===== config.mk =====
export PLATFORM = asap7
export DESIGN_NAME = pipeline_issue_controller
export DESIGN_NICKNAME = d
export VERILOG_FILES = /design/src/rtl/pipeline_issue_controller.sv
export SDC_FILE = /design/constraint.sdc
export NUM_CORES = 1
export LEC_CHECK = 0
export ABC_AREA = 1
export BUFFER_PORTS_ARGS = -buffer_cell BUFx3_ASAP7_75t_R
export CORE_ASPECT_RATIO = 1.2
export CORE_UTILIZATION = 40
export CORNER = WC
export DETAILED_ROUTE_END_ITERATION = 6
export GPL_TIMING_DRIVEN = 0
export PLACE_DENSITY = 0.68
export SKIP_CTS_REPAIR_TIMING = 1
export SLEW_MARGIN = 20
export SYNTH_ARGS = -nofsm -noshare
export SYNTH_HDL_FRONTEND = slang
export SYNTH_SLANG_ARGS = --single-unit
export TNS_END_PERCENT = 20

===== constraint.sdc =====
# times in ps, capacitances in fF
create_clock -name clk -period 960 [get_ports clk]
set_clock_uncertainty 15 [all_clocks]
set_input_delay 288 -clock clk [delete_from_list [all_inputs] [get_ports clk]]
set_output_delay 288 -clock clk [all_outputs]
set_load 0.5 [all_outputs]

===== src/rtl/pipeline_issue_controller.sv =====
// pipeline_issue_controller
// Issue/hazard sequencer between fetch and decode of the 8-bit pipelined core.
// Accepts one instruction per cycle, tracks pending register writes in a
// 4-entry countdown scoreboard, stalls fetch on RAW/WAW hazards, drains the
// pipe on HALT and counts hazard-stalled cycles (saturating).
// Instruction word: [7:6] op (ADD/SUB/LOAD/HALT), [5:4] rd, [3:2] rs1, [1:0] rs2.

module pipeline_issue_controller #(
    parameter int ALU_LAT  = 1,   // cycles before an ADD/SUB result is consumable
    parameter int LOAD_LAT = 2,   // cycles before a LOAD result is consumable
    parameter int CNT_W    = 16   // stall counter width
) (
    input  logic             clk,
    input  logic             reset,
    input  logic             start,
    input  logic             instr_valid,
    input  logic [7:0]       instr,
    output logic             instr_ready,
    output logic             issue_valid,
    output logic [1:0]       issue_op,
    output logic [1:0]       issue_rd,
    output logic [1:0]       issue_rs1,
    output logic [1:0]       issue_rs2,
    output logic             busy,
    output logic             done,
    output logic [CNT_W-1:0] stall_cycles
);

    // Scoreboard entries must hold LOAD_LAT; keep at least one bit when LOAD_LAT is 0.
    localparam int              SB_W      = (LOAD_LAT > 0) ? $clog2(LOAD_LAT + 1) : 1;
    localparam logic [SB_W-1:0] ALU_CNT   = SB_W'(ALU_LAT);
    localparam logic [SB_W-1:0] LOAD_CNT  = SB_W'(LOAD_LAT);
    localparam logic [CNT_W-1:0] STALL_MAX = '1;

    typedef enum logic [1:0] {
        ST_IDLE  = 2'b00,
        ST_RUN   = 2'b01,
        ST_DRAIN = 2'b10
    } state_e;

    typedef enum logic [1:0] {
        OP_ADD  = 2'b00,
        OP_SUB  = 2'b01,
        OP_LOAD = 2'b10,
        OP_HALT = 2'b11
    } op_e;

    state_e           state_q;
    logic [SB_W-1:0]  cnt_q [4];
    logic [SB_W-1:0]  cnt_d [4];
    logic             issue_valid_q;
    logic [1:0]       issue_op_q;
    logic [1:0]       issue_rd_q;
    logic [1:0]       issue_rs1_q;
    logic [1:0]       issue_rs2_q;
    logic             done_q;
    logic [CNT_W-1:0] stall_q;

    // Field decode of the presented instruction.
    op_e        op;
    logic [1:0] rd;
    logic [1:0] rs1;
    logic [1:0] rs2;

    assign op  = op_e'(instr[7:6]);
    assign rd  = instr[5:4];
    assign rs1 = instr[3:2];
    assign rs2 = instr[1:0];

    logic [3:0] pending;
    logic       hazard;
    logic       fire;
    logic       fire_issue;
    logic       fire_halt;
    logic       all_clear;

    // A register is pending while its countdown is nonzero.
    always_comb begin
        for (int i = 0; i < 4; i++) begin
            pending[i] = (cnt_q[i] != '0);
        end
    end

    // Hazard check against the registered scoreboard for the presented opcode.
    always_comb begin
        // NOTE: default first so every path assigns hazard and no latch is inferred.
        hazard = 1'b0;
        case (op)
            OP_ADD, OP_SUB: hazard = pending[rs1] | pending[rs2] | pending[rd];
            OP_LOAD:        hazard = pending[rs1] | pending[rd];
            default:        hazard = 1'b0;
        endcase
    end

    assign instr_ready = (state_q == ST_RUN) && !hazard;
    assign fire        = instr_valid && instr_ready;
    assign fire_issue  = fire && (op != OP_HALT);
    assign fire_halt   = fire && (op == OP_HALT);
    assign all_clear   = (pending == 4'b0000);

    // Scoreboard next state: count down, a newly issued writer reloads its entry.
    always_comb begin
        for (int i = 0; i < 4; i++) begin
            cnt_d[i] = pending[i] ? (cnt_q[i] - SB_W'(1)) : cnt_q[i];
            if (fire_issue && (rd == 2'(i))) begin
                cnt_d[i] = (op == OP_LOAD) ? LOAD_CNT : ALU_CNT;
            end
        end
    end

    // Run-control FSM, scoreboard, issue register, done pulse and stall counter.
    always_ff @(posedge clk) begin
        if (reset) begin
            state_q       <= ST_IDLE;
            // NOTE: the scoreboard array is reset explicitly; stale countdowns would
            // otherwise raise false hazards on the first run after reset.
            for (int i = 0; i < 4; i++) begin
                cnt_q[i] <= '0;
            end
            issue_valid_q <= 1'b0;
            issue_op_q    <= 2'b00;
            issue_rd_q    <= 2'b00;
            issue_rs1_q   <= 2'b00;
            issue_rs2_q   <= 2'b00;
            done_q        <= 1'b0;
            stall_q       <= '0;
        end else begin
            // NOTE: non-blocking throughout so every register samples pre-edge values.
            for (int i = 0; i < 4; i++) begin
                cnt_q[i] <= cnt_d[i];
            end

            issue_valid_q <= fire_issue;
            if (fire_issue) begin
                issue_op_q  <= instr[7:6];
                issue_rd_q  <= rd;
                issue_rs1_q <= rs1;
                issue_rs2_q <= rs2;
            end

            if ((state_q == ST_RUN) && instr_valid && hazard && (stall_q != STALL_MAX)) begin
                stall_q <= stall_q + CNT_W'(1);
            end

            done_q <= 1'b0;
            case (state_q)
                ST_IDLE: begin
                    if (start) begin
                        state_q <= ST_RUN;
                    end
                end
                ST_RUN: begin
                    if (fire_halt) begin
                        state_q <= ST_DRAIN;
                    end
                end
                ST_DRAIN: begin
                    if (all_clear) begin
                        state_q <= ST_IDLE;
                        done_q  <= 1'b1;
                    end
                end
                default: state_q <= ST_IDLE;
            endcase
        end
    end

    assign issue_valid  = issue_valid_q;
    assign issue_op     = issue_op_q;
    assign issue_rd     = issue_rd_q;
    assign issue_rs1    = issue_rs1_q;
    assign issue_rs2    = issue_rs2_q;
    assign busy         = (state_q != ST_IDLE);
    assign done         = done_q;
    assign stall_cycles = stall_q;

endmodule

==> results.json, run 1 <==
{
  "synth-seq-cells": 36,
  "detail-route-antenna-nets": 0,
  "root_buffer": "BUFx2",
  "initial_core_util_pct": 41.4,
  "use_m2_pct": 12.6,
  "worst-path-buf-inv": 3,
  "synth_compound_area_share_pct": 22.7,
  "max-slew-margin-rel_pct": 50.1,
  "fin_nets": 335,
  "min_path_type": "register to register",
  "fill_cells": 458,
  "max_stage_delay_ps": 43,
  "critPathTopFamily": "buffers and inverters",
  "synth.net_count": 292,
  "synth.top_cell.area_share_pct": 31.4,
  "grt_pass1_wl_um": 1010,
  "core_area_um2": 80.8,
  "clkSlewWorstSetupHoldPaths_ps": 52,
  "min_period_over_period_pct": 86.2,
  "yosys.area_share.simple_pct": 31.8,
  "synthTopCellsByArea": "DFFHQNx1 31%, NAND2x1 10%, NOR2x1 9.7%, AOI21x1 9.1%, OA21x2 6.1%",
  "crit_path_max_fanout": 9,
  "crit_required_ps": 657,
  "maxCapViolations": 0,
  "yosys_most_used_dff": "DFFHQNx1",
  "grtUsageTotal_pct": 6.00,
  "use_m3_pct": 12.4,
  "multiInputGateArea_um2": 19.7,
  "cp-end-kind": "primary output",
  "rows": 36,
  "wirelength_um": 576,
  "start_kind": "input pin",
  "rsz0062_at_grt": "no",
  "ios": 40,
  "synth-async-reset-ratio_pct": 0,
  "drt_drc_violations_left": 0,
  "wl_per_cell_um": 1.45,
  "viasPerCell": 5.78,
  "place.gp.congestion": 0.520,
  "first_pass_iters": 3,
  "die_area_um2": 124,
  "syn-cell-area_um2": 33.5,
  "period_minus_slack_ps": 828,
  "drt_iter0_drc": 25,
  "hold_slack_ps": 73.1,
  "port_buffers": 36,
  "htree_levels": 2,
  "grt_busiest_layer": "M2",
  "area_delta_synth_final_pct": 18.3,
  "drive_gt1_share_pct": 32.7,
  "yosys.area.top_type": "DFFHQNx1",
  "cts_buffers": 5,
  "max_freq_ghz": 1.21,
  "num_antenna_cells": 0,
  "finalPower_mw": 0.0718,
  "path_cells": "BUFx3 > INVx4 > NAND3x1 > AOI21x1 > NOR2x1 > OAI21x1 > AND3x1 > BUFx3",
  "die_y_um": 12.0,
  "dp_hpwl_um": 461,
  "cp.arrival_ps": 525,
  "synth_warnings": 1,
  "powerDensity_nw_per_um2": 1810,
  "die_w_um": 10.4,
  "final_cells": 396,
  "setup_viol": 0,
  "cts.sinks": 36,
  "ys_seq_area_share_pct": 31.4,
  "synthXorXnorAreaFrac_pct": 4.31,
  "seqCellArea_um2": 10.5,
  "worstSetupPathType": "input pin to primary output",
  "worstSkewPairLatency_ps": 79,
  "grt_max_degree": 12,
  "yosysUniqueCellTypes": 30,
  "synthAdderAreaFrac_pct": 0,
  "cts_buffer_depth": 2,
  "cts_tree": "built",
  "p_leak_nw": 534,
  "avgSynthCellArea_um2": 0.120,
  "tns_ps": 0,
  "grt_pass1_vias": 2259,
  "m4_usage_pct": 2.21,
  "tightest_slew_ps": 160,
  "vdd.ir_drop.worst_mv": 0.556,
  "design_area_um2": 39.6,
  "placed_cell_area_um2": 38.7,
  "dp_cells": 388,
  "slowest_stage": "AND3x1",
  "synth_comb_area_leader": "simple AND/OR/NAND/NOR gates",
  "outcome": "completed",
  "hold_viol": 0,
  "overflow": 0,
  "maxSlewViolCount": 0,
  "dr_total_vias": 2288,
  "synthCells": 280,
  "path_common_cell": "BUFx3"
}
-- power by group --
part           leakage, nW  switching [mW]  internal [mW]
sequential            91.2        0.000519         0.0357
combinational          427         0.00601        0.00464
clock                 15.1          0.0120         0.0125
-- synthesized netlist by cell type (4+ instances only) --
| library cell | n |
|---|---|
| NOR2x2 | 4 |
| NAND2x1 | 39 |
| OA21x2 | 20 |
| NAND3x1 | 7 |
| BUFx2 | 5 |
| NOR2x1 | 37 |
| AND3x1 | 7 |
| AOI21x1 | 26 |
| INVx1 | 42 |
| XOR2x2 | 9 |
| AND2x2 | 6 |
| DFFHQNx1 | 36 |
| OAI21x1 | 14 |
-- worst register-to-register path: cells and delay by family (launching register included) --
family | cells | stage delay (ps)
DFF | 1 | 115
and+or+nand+nor | 7 | 341
AOI/OAI and AO/OA | 2 | 38
-- cell usage in the layout (no fill, tap or decap), drive strengths merged --
master | Yosys | final
AOI22 | 3 | 3
XOR2 | 9 | 9
NOR3 | 1 | 1
AO21 | 2 | 2
NAND3 | 7 | 7
AND3 | 7 | 7
AOI21 | 26 | 26
OAI21 | 14 | 14
NOR2 | 41 | 41
AND2 | 6 | 6
DFFHQN | 36 | 36
AOI211 | 1 | 1
AND4 | 3 | 3
OA21 | 20 | 20
OR4 | 1 | 1
NAND2 | 41 | 41
OR2 | 3 | 3
BUF | 8 | 52
INV | 50 | 50
OA211 | 1 | 1
-- through the flow --
| stage | util, % | worst slack [ps] |
|---|---|---|
| after global routing | 49.0 | 120 |
| after floorplan | - | 175 |
| after detailed placement | 47.9 | 134 |
| after CTS | 49.0 | 131 |
| final | 49.0 | 132 |
| after global placement | 47.9 | 131 |
-- sequential cells by signal, summed over array words and instances, names as in the netlist --
register	count
issue_rs2	2
issue_rd	2
issue_rs1	2
cnt_q	8
done	1
issue_valid	1
stall_cycles	16
state_q	2
issue_op	2
-- layer usage --
metal	routed length [µm]	up-vias
M6	0	0
M1	-	962
M7	0	-
M4	38	26
M2	230	1225
M3	287	75
M5	20	0
-- path summary, 6_finish.rpt --
check                                               from                       end  slack (ps)  cells after the start
worst max-delay path                            instr[4]               instr_ready         132                      8
worst min-delay path            issue_rd[1]$_SDFFE_PP0P_  issue_rd[1]$_SDFFE_PP0P_          73                      1
worst max register to register  cnt_q[1][0]$_SDFFE_PP0P_  cnt_q[0][1]$_SDFFE_PP0P_         450                      9
worst min register to register  issue_rd[1]$_SDFFE_PP0P_  issue_rd[1]$_SDFFE_PP0P_          73                      1
-- area by class of cell --
cell class / instances / area share [%]
well taps: 72 / 5.30
repair buffers: 36 / 7.95
inverters: 50 / 6.15
multi-input cells: 186 / 49.7
flip-flops and latches: 36 / 26.5
plain buffers: 8 / 2.17
clock buffers: 8 / 2.25
-- logic make-up (layout without fill, tap and decap cells) --
family | Yosys count | in the layout
flops | 36 | 36
xor+xnor | 9 | 9
compound gates | 67 | 67
buf+inv | 58 | 102
simple gates | 110 | 110
(Power assumes the default switching activity.)
==> run 2: changes to the inputs <==
--- a/config.mk
+++ b/config.mk
@@ -5,11 +5,11 @@
 export SDC_FILE = /design/constraint.sdc
 export NUM_CORES = 1
 export LEC_CHECK = 0
-export ABC_AREA = 1
 export BUFFER_PORTS_ARGS = -buffer_cell BUFx3_ASAP7_75t_R
 export CORE_ASPECT_RATIO = 1.2
 export CORE_UTILIZATION = 40
 export CORNER = WC
+export CTS_CLUSTER_DIAMETER = 15
 export DETAILED_ROUTE_END_ITERATION = 6
 export GPL_TIMING_DRIVEN = 0
 export PLACE_DENSITY = 0.68
==> results.json, run 2 <==
{
  "outcome": "completed",
  "synthTopCellsByArea": "DFFHQNx1 34%, INVx1 6.2%, OR3x1 5.9%, AND3x1 4.5%, NAND2x1 4.2%",
  "grtUsageTotal_pct": 6.59,
  "synth-async-reset-ratio_pct": 0,
  "synthCells": 256,
  "largest_reg_flops": 16,
  "wl_per_cell_um": 1.65,
  "vdd.ir_drop.worst_mv": 0.419,
  "max-slew-margin-rel_pct": 68.0,
  "dp_hpwl_um": 466,
  "yosys_most_used_dff": "DFFHQNx1",
  "p_leak_nw": 517,
  "drive_gt1_share_pct": 38.1,
  "viasPerCell": 6.39,
  "critPathLaunch": "instr[5]",
  "tns_ps": 0,
  "synth-seq-cells": 36,
  "cts_buffer_depth": 2,
  "final_common_cell": "INVx1",
  "detail-route-antenna-nets": 0,
  "r2r_slack_ps": 449,
  "num_antenna_cells": 0,
  "cts_tree": "built",
  "cp-end-kind": "primary output",
  "min_path_type": "register to register",
  "pwr-share-clk_pct": 28.7,
  "syn-cell-area_um2": 31.1,
  "core_area_um2": 75.5,
  "rsz0062_at_grt": "no",
  "initial_core_util_pct": 41.2,
  "cts_buffers": 5,
  "yosys.area.top_type": "DFFHQNx1",
  "die_w_um": 10.0,
  "root_buffer": "BUFx2",
  "powerDensity_nw_per_um2": 1740,
  "avgSynthCellArea_um2": 0.121,
  "drt_iter0_drc": 74,
  "area_delta_synth_final_pct": 19.3,
  "p_sw_share_pct": 25.7,
  "worstSetupPathType": "input pin to primary output",
  "synth.most_common_cell": "INVx1",
  "start_kind": "input pin",
  "htree_levels": 2,
  "clkSlewWorstSetupHoldPaths_ps": 51,
  "cp.arrival_ps": 567,
  "period_minus_slack_ps": 870,
  "grt_max_degree": 11,
  "min_period_over_period_pct": 90.6,
  "synth_common_cells": "44 x INVx1, 36 x DFFHQNx1, 21 x OR3x1, 16 x AND3x1, 15 x NAND2x1",
  "wirelength_um": 613,
  "layout_common_cells": "44 x INVx1, 41 x BUFx3, 36 x DFFHQNx1, 21 x OR3x1, 21 x BUFx2",
  "max_freq_ghz": 1.15,
  "placed_cell_area_um2": 36.5,
  "p_switching_mw": 0.0166,
  "ios": 40,
  "worstSkewPairLatency_ps": 78,
  "maxCapViolations": 0,
  "overflow": 0,
  "place.gp.congestion": 0.556,
  "finalPower_mw": 0.0647,
  "dr_total_vias": 2377,
  "seqPwrFrac_pct": 55.8,
  "rows": 35,
  "first_pass_iters": 4,
  "port_buffers": 38,
  "hold_start": "stall_cycles[14]$_SDFFE_PP0P_",
  "ys_seq_area_share_pct": 33.8,
  "synth_warnings": 1,
  "hold_viol": 0,
  "setup_viol": 0,
  "cts.sinks": 36,
  "grt_pass1_wl_um": 995,
  "drt_drc_violations_left": 0,
  "die_y_um": 11.7,
  "crit_required_ps": 657,
  "fin_nets": 313,
  "tightest_slew_ps": 102,
  "die_area_um2": 117,
  "synth.net_count": 268,
  "r2r-start": "stall_cycles[4]$_SDFFE_PP0P_",
  "yosysUniqueCellTypes": 37,
  "synth.top_cell.area_share_pct": 33.8,
  "power_frac_comb_pct": 15.5,
  "design_area_um2": 37.1,
  "crit_path_max_fanout": 10,
  "maxSlewViolCount": 0,
  "grt_pass1_vias": 2242,
  "p_int_mw": 0.0476
}
[run 2: cell types whose count changed after synthesis, moves of 5 or more]
| cell | previous run | this run |
|---|---|---|
| NOR2x1 | 37 | 9 |
| NAND2x1 | 39 | 15 |
| AOI21x1 | 26 | 4 |
| OR3x1 | 0 | 21 |
| OAI21x1 | 14 | 3 |
| OA21x2 | 20 | 10 |
| AND3x1 | 7 | 16 |
| BUFx2 | 5 | 14 |
| XOR2x2 | 9 | 0 |
| NAND3x1 | 7 | 0 |
| OA211x2 | 1 | 8 |
| OR4x1 | 1 | 8 |
| AO21x1 | 2 | 7 |
[run 2: cell type report]
| cell class | count | area, µm² |
|---|---|---|
| Timing Repair Buffer | 38 | 3.32 |
| Clock buffer | 8 | 0.627 |
| Multi-Input combinational cell | 152 | 16.4 |
| Buffer | 23 | 2.22 |
| Sequential cell | 36 | 10.5 |
| Inverter | 45 | 2.01 |
| Tap cell | 70 | 2.04 |
| Fill cell | 405 | 38.4 |
[run 2: power groups by stage]
stage,sequential [mW],clock [mW],combinational (mW)
floorplan,0.0376,0,0.00697
global placement,0.0377,0,0.0100
detailed placement,0.0377,0,0.0100
CTS,0.0361,0.0191,0.0100
global route,0.0362,0.0201,0.0105
finish,0.0361,0.0186,0.0100
[run 2: critical path, cell delays in order]
cell and delay, ps:
BUFx3 23, BUFx3 37, OR3x1 46, AO33x2 66
AND3x1 38, OA21x2 41, BUFx3 26
[run 2: cells by family (layout without fill, tap and decap cells)]
family / count (synthesis) / count (layout) / synth area share [%]
simple gates: 101 / 101 / 30.9
buf+inv: 68 / 114 / 13.6
compound gates: 51 / 51 / 21.7
flops: 36 / 36 / 33.8
[run 2: routing by layer]
metal | up-vias | global-route usage (%) | wire length (µm) | part of all wire (%)
M4 | 24 | 2.50 | 49 | 8.0
M1 | 972 | - | - | -
M6 | 0 | 0 | 0 | 0
M7 | - | 0 | 0 | 0
M2 | 1274 | 14.3 | 241 | 39
M5 | 0 | 2.01 | 20 | 3.3
M3 | 107 | 13.3 | 301 | 49
[run 2: path summary, 6_finish.rpt]
path	end	cells after the start
max	instr_ready	7
min	stall_cycles[14]$_SDFFE_PP0P_	1
max reg2reg	stall_cycles[7]$_SDFFE_PP0P_	8
min reg2reg	stall_cycles[14]$_SDFFE_PP0P_	1
[run 2: per-stage QoR]
stage                     hold WS, ps  util [%]  instances  setup WS [ps]
after floorplan                  71.9         -        256            145
after global placement           77.3      48.3        364           90.6
after detailed placement         77.3      48.3        364           93.2
after CTS                        77.4      49.1        372           91.9
after global routing             82.0      49.1        372           84.7
final                            76.0      49.1        372           89.8
